===== src/rtl/pipeline_stall_ctrl_if.sv =====
// pipeline_stall_ctrl_if: fetch/interlock inputs and IF/OF, OF/EX latch outputs of the stall controller
interface pipeline_stall_ctrl_if #(parameter int XLEN = 32);
  logic            is_data_interlock;
  logic            is_branch_taken;
  logic [XLEN-1:0] if_ir;
  logic [XLEN-1:0] if_pc;
  logic            pc_we;
  logic [XLEN-1:0] of_ir;
  logic [XLEN-1:0] of_pc;
  logic            of_valid;
  logic [XLEN-1:0] ex_ir;
  logic [XLEN-1:0] ex_pc;
  logic            ex_valid;
  logic            stall_o;
  logic            flush_o;
  logic            stall_timeout;
  modport master (
    output is_data_interlock, is_branch_taken, if_ir, if_pc,
    input  pc_we, of_ir, of_pc, of_valid, ex_ir, ex_pc, ex_valid, stall_o, flush_o, stall_timeout
  );
  modport slave (
    input  is_data_interlock, is_branch_taken, if_ir, if_pc,
    output pc_we, of_ir, of_pc, of_valid, ex_ir, ex_pc, ex_valid, stall_o, flush_o, stall_timeout
  );
endinterface


===== src/rtl/pipeline_stall_ctrl.sv =====
// pipeline_stall_ctrl: load-use stall / branch flush control of the IF/OF and OF/EX latches.
// Optional STALL_PERF_CNT_EN adds free-running stall-cycle and flush-event counters.
module pipeline_stall_ctrl #(
  parameter int              XLEN      = 32,
  parameter int              MAX_STALL = 4,
  parameter logic [XLEN-1:0] NOP_IR    = 32'h68000000
) (
  input  logic                 clk,
  input  logic                 reset_n,
  pipeline_stall_ctrl_if.slave p
`ifdef STALL_PERF_CNT_EN
  ,
  output logic [31:0]          perf_stall_cycles,
  output logic [31:0]          perf_flush_events
`endif
);
  typedef enum logic [1:0] {RUN, STALL, FLUSH} state_t;
  localparam logic [3:0] MAX_CNT = 4'(MAX_STALL);
  state_t     state, state_nx;
  logic       do_flush, do_stall;
  logic [3:0] stall_cnt, cnt_nx;
  // A squashed instruction in OF has no real sources, so its interlock is ignored.
  always_comb begin
    do_flush  = p.is_branch_taken;
    do_stall  = p.is_data_interlock && p.of_valid && !p.is_branch_taken;
    state_nx  = do_flush ? FLUSH : do_stall ? STALL : RUN;
    cnt_nx    = !do_stall ? 4'd0 : (stall_cnt == 4'hf) ? stall_cnt : stall_cnt + 4'd1;
    p.pc_we   = !do_stall;
    p.stall_o = state == STALL;
    p.flush_o = state == FLUSH;
  end
  always_ff @(posedge clk or negedge reset_n) begin
    if (!reset_n) begin
      state           <= RUN;
      stall_cnt       <= 4'd0;
      p.stall_timeout <= 1'b0;
    end else begin
      state           <= state_nx;
      stall_cnt       <= cnt_nx;
      p.stall_timeout <= p.stall_timeout | (cnt_nx >= MAX_CNT);
    end
  end
  always_ff @(posedge clk or negedge reset_n) begin
    if (!reset_n) begin
      p.of_ir    <= NOP_IR;
      p.of_pc    <= '0;
      p.of_valid <= 1'b0;
      p.ex_ir    <= NOP_IR;
      p.ex_pc    <= '0;
      p.ex_valid <= 1'b0;
    end else if (do_flush) begin
      p.of_ir    <= NOP_IR;
      p.of_pc    <= '0;
      p.of_valid <= 1'b0;
      p.ex_ir    <= NOP_IR;
      p.ex_pc    <= '0;
      p.ex_valid <= 1'b0;
    end else if (do_stall) begin
      p.ex_ir    <= NOP_IR;
      p.ex_pc    <= p.of_pc;
      p.ex_valid <= 1'b0;
    end else begin
      p.of_ir    <= p.if_ir;
      p.of_pc    <= p.if_pc;
      p.of_valid <= 1'b1;
      p.ex_ir    <= p.of_ir;
      p.ex_pc    <= p.of_pc;
      p.ex_valid <= p.of_valid;
    end
  end
`ifdef STALL_PERF_CNT_EN
  always_ff @(posedge clk or negedge reset_n) begin
    if (!reset_n) begin
      perf_stall_cycles <= 32'd0;
      perf_flush_events <= 32'd0;
    end else begin
      perf_stall_cycles <= perf_stall_cycles + {31'd0, do_stall};
      perf_flush_events <= perf_flush_events + {31'd0, do_flush};
    end
  end
`endif
endmodule


===== src/flat_wrapper.sv =====
// flat-port wrapper written by rule: the top's interface ports become plain ports
module pipeline_stall_ctrl_flat 
#(
  parameter int              XLEN      = 32,
  parameter int              MAX_STALL = 4,
  parameter logic [XLEN-1:0] NOP_IR    = 32'h68000000
)
  (clk, reset_n, p_is_data_interlock, p_is_branch_taken, p_if_ir, p_if_pc, p_pc_we, p_of_ir, p_of_pc, p_of_valid, p_ex_ir, p_ex_pc, p_ex_valid, p_stall_o, p_flush_o, p_stall_timeout);
  pipeline_stall_ctrl_if #(.XLEN(XLEN)) p_i ();
  input  logic clk;
  input  logic reset_n;
  input wire logic [$bits(p_i.is_data_interlock)-1:0] p_is_data_interlock;
  input wire logic [$bits(p_i.is_branch_taken)-1:0] p_is_branch_taken;
  input wire logic [$bits(p_i.if_ir)-1:0] p_if_ir;
  input wire logic [$bits(p_i.if_pc)-1:0] p_if_pc;
  output wire logic [$bits(p_i.pc_we)-1:0] p_pc_we;
  output wire logic [$bits(p_i.of_ir)-1:0] p_of_ir;
  output wire logic [$bits(p_i.of_pc)-1:0] p_of_pc;
  output wire logic [$bits(p_i.of_valid)-1:0] p_of_valid;
  output wire logic [$bits(p_i.ex_ir)-1:0] p_ex_ir;
  output wire logic [$bits(p_i.ex_pc)-1:0] p_ex_pc;
  output wire logic [$bits(p_i.ex_valid)-1:0] p_ex_valid;
  output wire logic [$bits(p_i.stall_o)-1:0] p_stall_o;
  output wire logic [$bits(p_i.flush_o)-1:0] p_flush_o;
  output wire logic [$bits(p_i.stall_timeout)-1:0] p_stall_timeout;
  assign p_i.is_data_interlock = p_is_data_interlock;
  assign p_i.is_branch_taken = p_is_branch_taken;
  assign p_i.if_ir = p_if_ir;
  assign p_i.if_pc = p_if_pc;
  assign p_pc_we = p_i.pc_we;
  assign p_of_ir = p_i.of_ir;
  assign p_of_pc = p_i.of_pc;
  assign p_of_valid = p_i.of_valid;
  assign p_ex_ir = p_i.ex_ir;
  assign p_ex_pc = p_i.ex_pc;
  assign p_ex_valid = p_i.ex_valid;
  assign p_stall_o = p_i.stall_o;
  assign p_flush_o = p_i.flush_o;
  assign p_stall_timeout = p_i.stall_timeout;
  pipeline_stall_ctrl #(.XLEN(XLEN), .MAX_STALL(MAX_STALL), .NOP_IR(NOP_IR)) u_core (.clk(clk), .reset_n(reset_n), .p(p_i));
endmodule

===== config.mk =====
export PLATFORM = asap7
export DESIGN_NAME = pipeline_stall_ctrl_flat
export DESIGN_NICKNAME = d
export VERILOG_FILES = /design/src/rtl/pipeline_stall_ctrl_if.sv /design/src/rtl/pipeline_stall_ctrl.sv /design/src/flat_wrapper.sv
export SDC_FILE = /design/constraint.sdc
export NUM_CORES = 1
export LEC_CHECK = 0
export BUFFER_PORTS_ARGS = -buffer_cell BUFx2_ASAP7_75t_R
export CAP_MARGIN = 20
export CORE_MARGIN = 1
export CORE_UTILIZATION = 50
export CORNER = TC
export DETAILED_ROUTE_END_ITERATION = 8
export GPL_TIMING_DRIVEN = 1
export PLACE_DENSITY = 0.79
export SETUP_SLACK_MARGIN = 50.0
export SLEW_MARGIN = 10
export SYNTH_ARGS = -nofsm -noshare
export SYNTH_HDL_FRONTEND = slang
export SYNTH_SLANG_ARGS = --single-unit

===== constraint.sdc =====
# times in ps, capacitances in fF
create_clock -name clk -period 355 [get_ports clk]
set_input_delay 35.5 -clock clk [delete_from_list [all_inputs] [get_ports clk]]
set_output_delay 35.5 -clock clk [all_outputs]
set_load 5 [all_outputs]

# After elaboration in Yosys (flattened, before gate mapping)
# Index checks and enable logic that the tools add are counted.
[classes]
addsub = 1
n_lt_le_gt_ge = 1
n_eq_ne = 4
n_mux = 15
bitwise_logic = 1
reduce_logical = 4
[op_table]
columns = ["operator", "n"]
rows = [
  ["$mux 32", 7],
  ["$mux 4", 2],
  ["$mux 1", 5],
  ["$add 4x1->4 const B", 1],
  ["$eq 4x4->1 const B", 1],
  ["$ge 4x3->1 const B", 1],
  ["$eq 2x1->1 const B", 1],
  ["$eq 2x2->1 const B", 1],
  ["$logic_and 1x1->1", 2],
  ["$logic_not 1->1", 2],
  ["$mux 2", 1],
  ["$ne 2x2->1 const B", 1],
  ["$or 1x1->1", 1],
]
[word_totals]
reg_bits = 137

# Longest topological paths before layout
# Gate-level depths: netlist (run 1).
[depth]
depth_word = 5
ltp_mapped = 7
depth_no_buf = 4

# Worst setup path before layout (run 1)
# OpenSTA, ideal clock, no wires.
[synth_timing]
kind = "register to register"
from = "reg, netlist name u_core.p.of_valid"
to = "reg, netlist name u_core.p.of_ir[10]"
setup_ps = 19.0
t_arrival_ps = 197.0
required_ps = 336.0
setup_slack_ps = 139.0
stages_incl_launch_ff = 7
period_less_slack_ps = 216.0
path_cell_list = "DFFASRHQNx1 > OR3x1 > BUFx6f > INVx3 > BUFx6f > BUFx6f > AO22x2"
[synth_via]
elab_chain_len = 3
[synth_rtl]
columns = ["item", "line_no", "source"]
rows = [
  ["$logic_and 1x1->1 (2 in series)", "pipeline_stall_ctrl.sv:25", "do_stall = p.is_data_interlock && p.of_valid && !p.is_branch_taken;"],
  ["$ne 2x2->1 (no source line)", "-", ""],
]
# Every way passes these cells.
# A chain may end at the register's enable or synchronous reset.

# Worst setup path after layout (run 1)
[layout_timing]
from = "reg, netlist name u_core.p.of_valid"
to = "reg, netlist name u_core.p.of_pc[22]"
[layout_via]
elab_chain_len = 3
[layout_rtl]
columns = ["item", "line_no"]
rows = [
  ["$logic_and 1x1->1 (2 in series)", "pipeline_stall_ctrl.sv:25"],
  ["$ne 2x2->1 (no source line)", "-"],
]
# Every way passes these cells.

==> run_results.csv, run 1 <==
group,metric,value,unit
yosys,synth_top_cells_by_area,"DFFASRHQNx1 67%, AO22x2 11%, INVx1 7.8%",
cts,clock_path_buffers,2,
yosys,synth-simple-area-share,0.08521,
sta,hold_violations,0,
yosys,yosysTopAreaCell,"DFFASRHQNx1",
yosys,netlist_top_cells_count,"137 x DFFASRHQNx1, 137 x INVx1, 58 x AO22x2, 35 x NOR2x1, 30 x AND2x2",
grt,grt_util_all_layers,0.1047,
placement,port_buffers,201,
power_and_ir_drop,power_density,8609,nW/um^2
route,ant_nets,0,
yosys,synth-xor-area-share,0,
yosys,synth_top_area_frac,0.6745,
yosys,syn_area_per_cell,0.1734,um^2
route,drt_wl_total,1730,um
sta,maxSlewViolCount,0,
yosys,synth_compound_area_frac,0.1305,
critical_path,cp.required,416,ps
finish,final_nets,987,
cts,cts_sinks,137,
critical_path,worst_setup_path_end_kind,"flop",
yosys,synth_comb_area_leader,"compound AO/OA/AOI/OAI gates",
yosys,ys_seq_area_frac,0.6745,
sta,fin_hold_ws,6.157,ps
sta,skew,4.726,ps
sta,tightest_slew,237.0,ps
finish,layout-drive-gt1-share,0.5022,
floorplanning,die_area,207.6,um^2
route,drc,0,
cts,root_buffer,"BUFx4",
cts,clock_latency,82,ps
cts,cts_resized,0,
sta,fmax,3266,MHz
finish,fillCellCount,653,
grt,overflow,0,
yosys,syn_area,77.00,um^2
yosys,ys_ff_latch,137,
critical_path,cp.arrival,368,ps
route,drt_pass1_iterations,4,
yosys,synth-adder-area-share,0,
sta,fin_setup_tns,0,ps
sta,post-route-period-util,0.8626,
sta,setup_viol,0,
finish,area_growth,47.62,%
floorplanning,initial_utilization,0.5125,
floorplanning,die_x,14.41,um
cts,tritoncts,"built",
route,drt_iter0_markers,176,
power_and_ir_drop,p_leak,76.83,nW
yosys,post_synth_num_cell_types,21,
cts,cts_buffers,17,
critical_path,cp-start-kind,"flop",
route,via_per_inst,5.743,
job,max_cap_violations,0,
grt,grt_pass1_wl,2772,um
grt,grt_pass1_vias,5803,
sta,period_needed,306.2,ps
placement,dpl.hpwl,1186,um
route,wl_per_cell,1.696,um
critical_path,path_max_fanout,65,
yosys,synthArstFlopShare,1.000,
finish,diodes,0,
floorplanning,core_area,150.2,um^2
critical_path,critPathKind,"reg2reg",
placement,gp_congestion,0.5750,
yosys,ys_warn_count,1,
sta,rsz0062_at_grt,"false",
power_and_ir_drop,finalPower,0.9786,mW
yosys,synthFlopType,"DFFASRHQNx1",
sta,slew_headroom,0.2594,
floorplanning,die_y,14.41,um
min_path,min_path_type,"in2reg",
outcome,status,"completed",
power_and_ir_drop,ir_drop,3099,uV
route,vias,5858,
floorplanning,num_rows,45,
floorplanning,io_pins,202,
yosys,syn_inst,444,
cts,path_clk_slew,14,ps
cts,htree_levels,4,
grt,grt_max_degree,75,
-- cell usage in the layout (no fill, tap or decap) --
cell and count:
AND2x2 30, AND3x1 1, AO21x1 1, AO22x1 3
AO22x2 58, AOI21x1 1, BUFx10 22, BUFx2 337
BUFx3 4, BUFx4 2, BUFx8 3, DFFASRHQNx1 137
INVx1 137, INVx3 4, INVx4 1, NAND2x1 4
NOR2x1 35, OA211x2 1, OA21x2 2, OA22x2 3
OAI21x1 2, OR3x1 5, TIEHIx1 137
-- where the power goes --
group          switching (mW)  leakage [nW]  internal, mW  total [mW]
Combinational           0.108          47.8        0.0710       0.179
Clock                   0.172          7.68         0.290       0.462
Sequential             0.0105          21.3         0.327       0.338
Total                   0.291          76.8         0.688       0.979
-- cells by family (layout without fill, tap and decap cells) --
group	Yosys count	count (layout)
other	1	137
AO/OA/AOI/OAI	71	71
buffers and inverters	160	510
flip-flops	137	137
AND/OR/NAND/NOR	75	75
-- sequential cells by signal (all words and copies together), names as in the netlist --
register and cells:
u_core.p.ex_ir 32, u_core.p.ex_valid 1, u_core.p.of_valid 1, u_core.p.stall_timeout 1
u_core.stall_cnt 4, u_core.p.ex_pc 32, u_core.p.of_ir 32, u_core.state 2
u_core.p.of_pc 32
-- worst paths after layout --
| path | startpoint | to | slack, ps | depth (start not counted) |
|---|---|---|---|---|
| min in group asynchronous | reset_n | u_core.p.of_ir[13] | 16 | 4 |
| max in group asynchronous | reset_n | u_core.p.ex_pc[16] | 202 | 5 |
| max reg2reg | u_core.p.of_valid | u_core.p.of_pc[22] | 49 | 3 |
| min reg2reg | u_core.p.of_ir[29] | u_core.p.ex_ir[29] | 52 | 1 |
| max | u_core.p.of_valid | u_core.p.of_pc[22] | 49 | 3 |
| min | p_if_pc[30] | u_core.p.of_pc[30] | 6 | 4 |
-- area by class of cell --
type | count | area (um^2) | area share
flip-flops and latches | 137 | 51.93 | 0.4569
repair buffers | 342 | 25.15 | 0.2213
multi-input cells | 146 | 16.61 | 0.1461
inverters | 138 | 6.065 | 0.05336
tie cells | 137 | 5.992 | 0.05272
clock buffers | 26 | 4.986 | 0.04387
well taps | 90 | 2.624 | 0.02309
clock inverters | 4 | 0.3062 | 0.002694
-- worst max-delay path, cell delays in order, from the launching register on --
cell	delay (ps)
DFFASRHQNx1	69
OR3x1	58
INVx3	75
AO22x2	53
-- per-layer routing --
layer | global-route usage | vias to the layer above | routed length [um]
M4 | 0.03657 | 162 | 168
M5 | 0.05863 | 0 | 147
M1 | - | 2135 | -
M7 | 0 | - | 0
M2 | 0.1972 | 3126 | 512
M6 | 0 | 0 | 0
M3 | 0.2226 | 435 | 902
-- per-stage QoR --
step                utilization  std cells  instance area [um^2]  worst slack (ps)
floorplan                     -        580                 82.95             139.0
global placement         0.6553        854                 98.46             74.68
detailed placement       0.6553        854                 98.46             68.45
CTS                      0.7556       1018                 113.5             64.56
global route             0.7565       1020                 113.7             52.18
finish                   0.7565       1020                 113.7             48.79
-- timing repair --
item	in CTS	in global routing
endpoints found under the hold margin	132	9
hold buffers	134	2
setup buffers	0	0
No activity file was read; power rests on OpenSTA's default activity.
==> inputs of run 2 (changes only) <==
- clock period: 355 -> 360 ps (I/O delays scaled with it)
==> run 2 against run 1 <==
  * Cell count about the same
  * Total power down 0.64%
  * Critical path type is now reg2out
  * Die area unchanged
==> run_results.csv, run 2 (synthesis results as in run 1) <==
group,metric,value,unit
outcome,status,"completed",
sta,maxSlewViolCount,0,
placement,dp.cells,854,
cts,cts_sinks,137,
route,ant_nets,0,
finish,diodes,0,
cts,root_buffer,"BUFx4",
sta,fin_setup_tns,0,ps
finish,final_cells,1021,
sta,slew_headroom,0.3833,
critical_path,r2r_slack,72,ps
min_path,min_path_type,"in2reg",
sta,finalWorstSetupSlack,70.82,ps
sta,hold_violations,0,
route,drc,0,
route,wl_per_cell,1.727,um
finish,final_nets,986,
route,drt_pass1_iterations,3,
critical_path,crit_chain,"OR3x1, BUFx2",
cts,path_clk_slew,15,ps
route,wl_m2,519,um
sta,fmax,3458,MHz
floorplanning,die_area,207.6,um^2
floorplanning,io_pins,202,
sta,tightest_slew,197.3,ps
grt,grt_util_all_layers,0.1061,
sta,post-route-period-util,0.8033,
cts,clock_latency,82,ps
finish,layout-drive-gt1-share,0.5027,
cts,cts_setup_buffers,0,
critical_path,crit_slowest_cell,"DFFASRHQNx1",
critical_path,critPathLaunch,"u_core.p.of_valid",
floorplanning,core_area,150.2,um^2
critical_path,r2r_start,"u_core.p.of_valid",
floorplanning,num_rows,45,
cts,clock_path_buffers,2,
cts,cts_buffers,17,
critical_path,r2r_end,"u_core.p.of_pc[22]",
placement,port_buffers,201,
route,drt_wl_total,1763,um
power_and_ir_drop,power_density,8550,nW/um^2
route,vias,5783,
critical_path,max_stage_delay,68,ps
grt,overflow,0,
power_and_ir_drop,p_leak,76.85,nW
critical_path,worst_setup_path_end_kind,"output port",
power_and_ir_drop,ir_drop,3190,uV
floorplanning,die_y,14.41,um
critical_path,cp.required,324,ps
route,via_per_inst,5.664,
cts,htree_levels,4,
finish,final_cell_mix,"339 x BUFx2, 137 x INVx1, 137 x DFFASRHQNx1, 137 x TIEHIx1, 58 x AO22x2",
grt,grt_pass1_wl,2796,um
route,wl_m3,953,um
finish,area_growth,47.68,%
sta,rsz0062_at_grt,"false",
sta,period_needed,289.2,ps
critical_path,critPathKind,"reg2out",
job,max_cap_violations,0,
placement,gp_congestion,0.5818,
critical_path,cp-start-kind,"flop",
floorplanning,die_x,14.41,um
placement,dpl.hpwl,1200,um
critical_path,r2r_cells,3,
cts,tritoncts,"built",
floorplanning,initial_utilization,0.5125,
critical_path,cp.arrival,253,ps
critical_path,crit_end,"p_pc_we",
route,drt_iter0_markers,96,
min_path,hold_start,"p_if_pc[28]",
sta,setup_viol,0,
finish,final_common_cell,"BUFx2",
grt,grt_pass1_vias,5759,
power_and_ir_drop,finalPower,0.9723,mW
critical_path,path_max_fanout,7,
finish,fillCellCount,676,
sta,fin_hold_ws,6.582,ps
sta,skew,5.100,ps
route,m4_length,165,um
placement,place_ws,75.40,ps
grt,grt_max_degree,73,
## run 2: worst max-delay path: cells and delay by family, from the launching register on
| kind | cells | cell delay (ps) |
|---|---|---|
| buf+inv | 1 | 42 |
| simple gates | 1 | 59 |
| flops | 1 | 68 |
## run 2: routing by layer
layer  GRT usage  share of wire
M2        0.1987           0.29
M3        0.2335           0.54
M4       0.03638          0.094
M5       0.05014          0.070
M6             0              0
M7             0              0
## run 2: metrics by stage
| stage | area (um^2) | util |
|---|---|---|
| after floorplan | 82.95 | - |
| after global placement | 98.40 | 0.6549 |
| after detailed placement | 98.40 | 0.6549 |
| after CTS | 113.6 | 0.7562 |
| after global routing | 113.7 | 0.7568 |
| final | 113.7 | 0.7568 |
## run 2: final cells by class
cell class                 instances  area, um^2  share of cell area
tie                              137       5.992             0.05270
clock buffer                      29       5.205             0.04578
sequential                       137       51.93              0.4567
clock inverter                     3      0.2479            0.002180
timing repair buffer             341       25.02              0.2200
tap                               90       2.624             0.02308
multi-input combinational        146       16.61              0.1460
inverter                         138       6.080             0.05347
## run 2: worst min path at each step
| stage | end | slack (ps) | cells past startpoint |
|---|---|---|---|
| 6_report | u_core.p.of_pc[28] | 7 | 4 |
| 5_1_grt | u_core.p.of_pc[6] | 2 | 4 |
| 4_1_cts | u_core.p.of_pc[26] | 4 | 4 |
| 3_5_place_dp | u_core.p.ex_ir[27] | 55 | 1 |
| 3_3_place_gp | u_core.p.ex_ir[27] | 55 | 1 |
| 2_1_floorplan | u_core.p.ex_ir[27] | 9 | 0 |
## run 2: where the power goes
part	internal [mW]	switching (mW)
Sequential	0.322	0.0104
Combinational	0.0697	0.107
Clock	0.293	0.169
## run 2: timing repair
action	CTS	global route
hold endpoints to repair	130	1
setup endpoints to repair	0	1
hold buffers	134	1
resized for setup	0	1
==> inputs of run 3 (changes only) <==
- ABC_AREA: unset -> 1
- CORE_UTILIZATION: 50 -> 47
- PLACE_DENSITY: 0.79 -> 0.78
- clock period: 360 -> 250 ps (I/O delays scaled with it)
==> run 3 against run 2 <==
  * Combinational power up 110%
  * Cell count up 24%
  * Global-route usage up 2.0 points
  * Highest routed layer unchanged
  * Flip-flop and latch count unchanged
  * Sequential power up 45%
  * Clock power up 47%
  * The flow now finishes with violations (negative setup slack)
  * Worst hold slack worse by 2.7 ps
  * Critical path type unchanged
  * Area after synthesis up 3.0%
  * Clock skew up 0.26 ps
  * Critical path depth up 2
  * Routed wire length up 45%
==> run_results.csv, run 3 <==
group,metric,value,unit
floorplanning,core_area,164.5,um^2
outcome,status,"complete, but fails checks",
critical_path,crit_chain,"NOR2x2, NAND2x2, BUFx6f, BUFx6f",
grt,grt-busiest-layer,"M3",
cts,clock_path_buffers,2,
yosys,synthArstFlopShare,1.000,
power_and_ir_drop,power_frac_comb,0.243,
yosys,syn_area_per_cell,0.1561,um^2
route,drt_pass1_iterations,4,
sta,rsz0062_at_grt,"true",
route,wl_m2,740,um
sta,maxSlewViolCount,0,
power_and_ir_drop,clockPowerShare,0.443,
critical_path,crit_slowest_cell,"DFFASRHQNx1",
grt,grt_pass1_wl,3586,um
critical_path,max_stage_delay,70,ps
min_path,min_path_type,"in2async",
yosys,yosysTopAreaCell,"DFFASRHQNx1",
yosys,ys_seq_area_frac,0.6548,
critical_path,crit_family,"flip-flops",
power_and_ir_drop,internal_power,1.049,mW
route,via_per_inst,5.768,
critical_path,path_max_fanout,2,
critical_path,cp-start-kind,"flop",
finish,final_cell_mix,"265 x BUFx2, 224 x BUFx3, 138 x INVx1",
cts,clock_latency,83,ps
critical_path,crit_path_frequent_cell,"BUFx6f",
finish,final_common_cell,"BUFx2",
power_and_ir_drop,pwr-share-seq,0.314,
sta,hold_violations,0,
power_and_ir_drop,p_switching,0.4888,mW
sta,tightest_slew,129.4,ps
power_and_ir_drop,swShare,0.3178,
cts,cts_buffers,17,
grt,gr-usage-m2,0.2542,
critical_path,critPathKind,"reg2out",
route,wl_per_cell,2.023,um
placement,gp_congestion,0.5728,
cts,root_buffer,"BUFx4",
critical_path,cp.required,225,ps
sta,slew_headroom,0.5956,
placement,dpl.hpwl,1196,um
grt,use_m4,0.05504,
sta,fin_setup_tns,-1.758,ps
route,drt_wl_total,2565,um
route,m4_length,339,um
yosys,syn_area,79.32,um^2
job,max_cap_violations,0,
floorplanning,die_x,14.99,um
sta,period_needed,251.8,ps
sta,fmax,3972,MHz
cts,tritoncts,"built",
yosys,ys_warn_count,1,
finish,area_growth,73.71,%
yosys,synth_top_area_frac,0.6548,
route,ant_nets,0,
yosys,netlist_top_cells_count,"138 x INVx1, 137 x DFFASRHQNx1, 125 x NOR2x1, 62 x AO21x1",
grt,grt_util_all_layers,0.1265,
yosys,ys_ff_latch,137,
floorplanning,io_pins,202,
finish,final_nets,1229,
floorplanning,num_rows,47,
placement,port_buffers,201,
finish,final_cells,1268,
outcome,violations,"negative setup slack",
cts,cts_sinks,137,
yosys,yosysMostFrequentCell,"INVx1",
critical_path,cp.arrival,227,ps
sta,post-route-period-util,1.007,
route,drc,0,
sta,setup_viol,1,
finish,diodes,0,
critical_path,worst_setup_path_end_kind,"output port",
yosys,post_synth_num_cell_types,22,
route,drt_iter0_markers,181,
grt,grt_use_m3,0.2729,
floorplanning,die_y,14.99,um
grt,grt_pass1_vias,7022,
finish,fin_util,0.8378,
finish,layout-drive-gt1-share,0.5128,
power_and_ir_drop,p_leak,113.1,nW
floorplanning,die_area,224.7,um^2
critical_path,cp.buffers_inverters,2,
yosys,synth_top_cells_by_area,"DFFASRHQNx1 65%, NOR2x1 14%, INVx1 7.6%",
placement,dp.cells,927,
grt,overflow,0,
route,vias,7314,
sta,finalWorstSetupSlack,-1.758,ps
floorplanning,initial_utilization,0.4823,
power_and_ir_drop,ir_drop,4433,uV
power_and_ir_drop,power_density,11160,nW/um^2
yosys,synthFlopType,"DFFASRHQNx1",
yosys,syn_inst,508,
cts,htree_levels,4,
sta,skew,5.364,ps
route,wl_m3,1385,um
cts,path_clk_slew,15,ps
grt,grt_max_degree,55,
sta,fin_hold_ws,3.895,ps
==> run 3: cell count changes after synthesis, moves of 2 or more <==
cell	previous run	this run
NOR2x1	35	125
AO21x1	1	62
BUFx12f	0	3
AO22x1	3	0
INVx2	0	2
BUFx2	5	8
AO22x2	58	0
AND2x2	30	4
OR3x1	5	0
BUFx6f	8	2
==> run 3: cells by family (layout without fill, tap and decap cells) <==
group,after synthesis,in the layout,share of synthesized area
buf+inv,162,692,0.1083
other cells,1,137,0.0005515
compound gates,70,70,0.08088
xor+xnor,1,1,0.002022
flops,137,137,0.6548
simple gates,137,137,0.1535
==> run 3: area by class of cell <==
cell class	count	area, um^2
clock buffers	25	4.913
clock inverters	7	0.5978
fillers	548	26.68
inverters	141	6.342
multi-input cells	208	20.81
flip-flops and latches	137	51.93
well taps	94	2.741
tie cells	137	5.992
repair buffers	513	43.83
repair inverters	6	0.6269
==> run 3: timing repair <==
action / 4_1_cts / 5_1_grt
setup endpoints to repair: 203 / 235
pin swaps: 10 / 13
resized for setup: 181 / 40
setup buffers: 58 / 38
endpoints found under the hold margin: 101 / 0
cloned: 7 / 7
hold buffers: 199 / 0
==> run 3: worst reg2reg max path: stages (launching register included) <==
cell and delay, ps:
DFFASRHQNx1 72, NOR2x2 21, NAND2x2 12, BUFx3 23, BUFx12f 22, BUFx6f 20
INVx2 11, OAI21x1 16, NAND2x1 15
==> run 3: path summary, 6_finish.rpt <==
| kind | cells after the start | slack [ps] | to | start |
|---|---|---|---|---|
| max in group asynchronous | 4 | 153 | u_core.p.of_ir[29] | reset_n |
| hold / removal | 4 | 4 | u_core.p.of_pc[26] | reset_n |
| hold reg to reg | 2 | 66 | u_core.p.ex_ir[30] | u_core.p.of_ir[30] |
| setup / recovery | 4 | -2 | p_pc_we | u_core.p.of_valid |
| setup reg to reg | 8 | 19 | u_core.p.stall_timeout | u_core.p.of_valid |
| min in group clk | 4 | 8 | u_core.p.ex_pc[3] | p_is_branch_taken |
==> run 3: layer usage <==
layer,up-vias,share of wire
M1,2616,-
M2,3911,0.29
M3,676,0.54
M4,111,0.13
M5,0,0.039
M6,0,0
M7,-,0
==> run 3: power by group through the flow <==
stage / combinational, mW / clock (mW) / sequential (mW)
detailed placement: 0.213 / 0 / 0.501
finish: 0.373 / 0.682 / 0.483
global route: 0.386 / 0.701 / 0.484
global placement: 0.212 / 0 / 0.501
CTS: 0.330 / 0.677 / 0.484
floorplan: 0.144 / 0 / 0.497
==> run 3: per-stage QoR <==
| step | power, mW | area, um^2 | setup WS [ps] |
|---|---|---|---|
| after global routing | 1.571 | 137.8 | -9.471 |
| after detailed placement | 0.7137 | 101.4 | 31.32 |
| after floorplan | 0.6415 | 85.85 | 34.71 |
| after global placement | 0.7122 | 101.4 | 37.82 |
| after CTS | 1.490 | 131.7 | -3.294 |
| final | 1.538 | 137.8 | -1.758 |
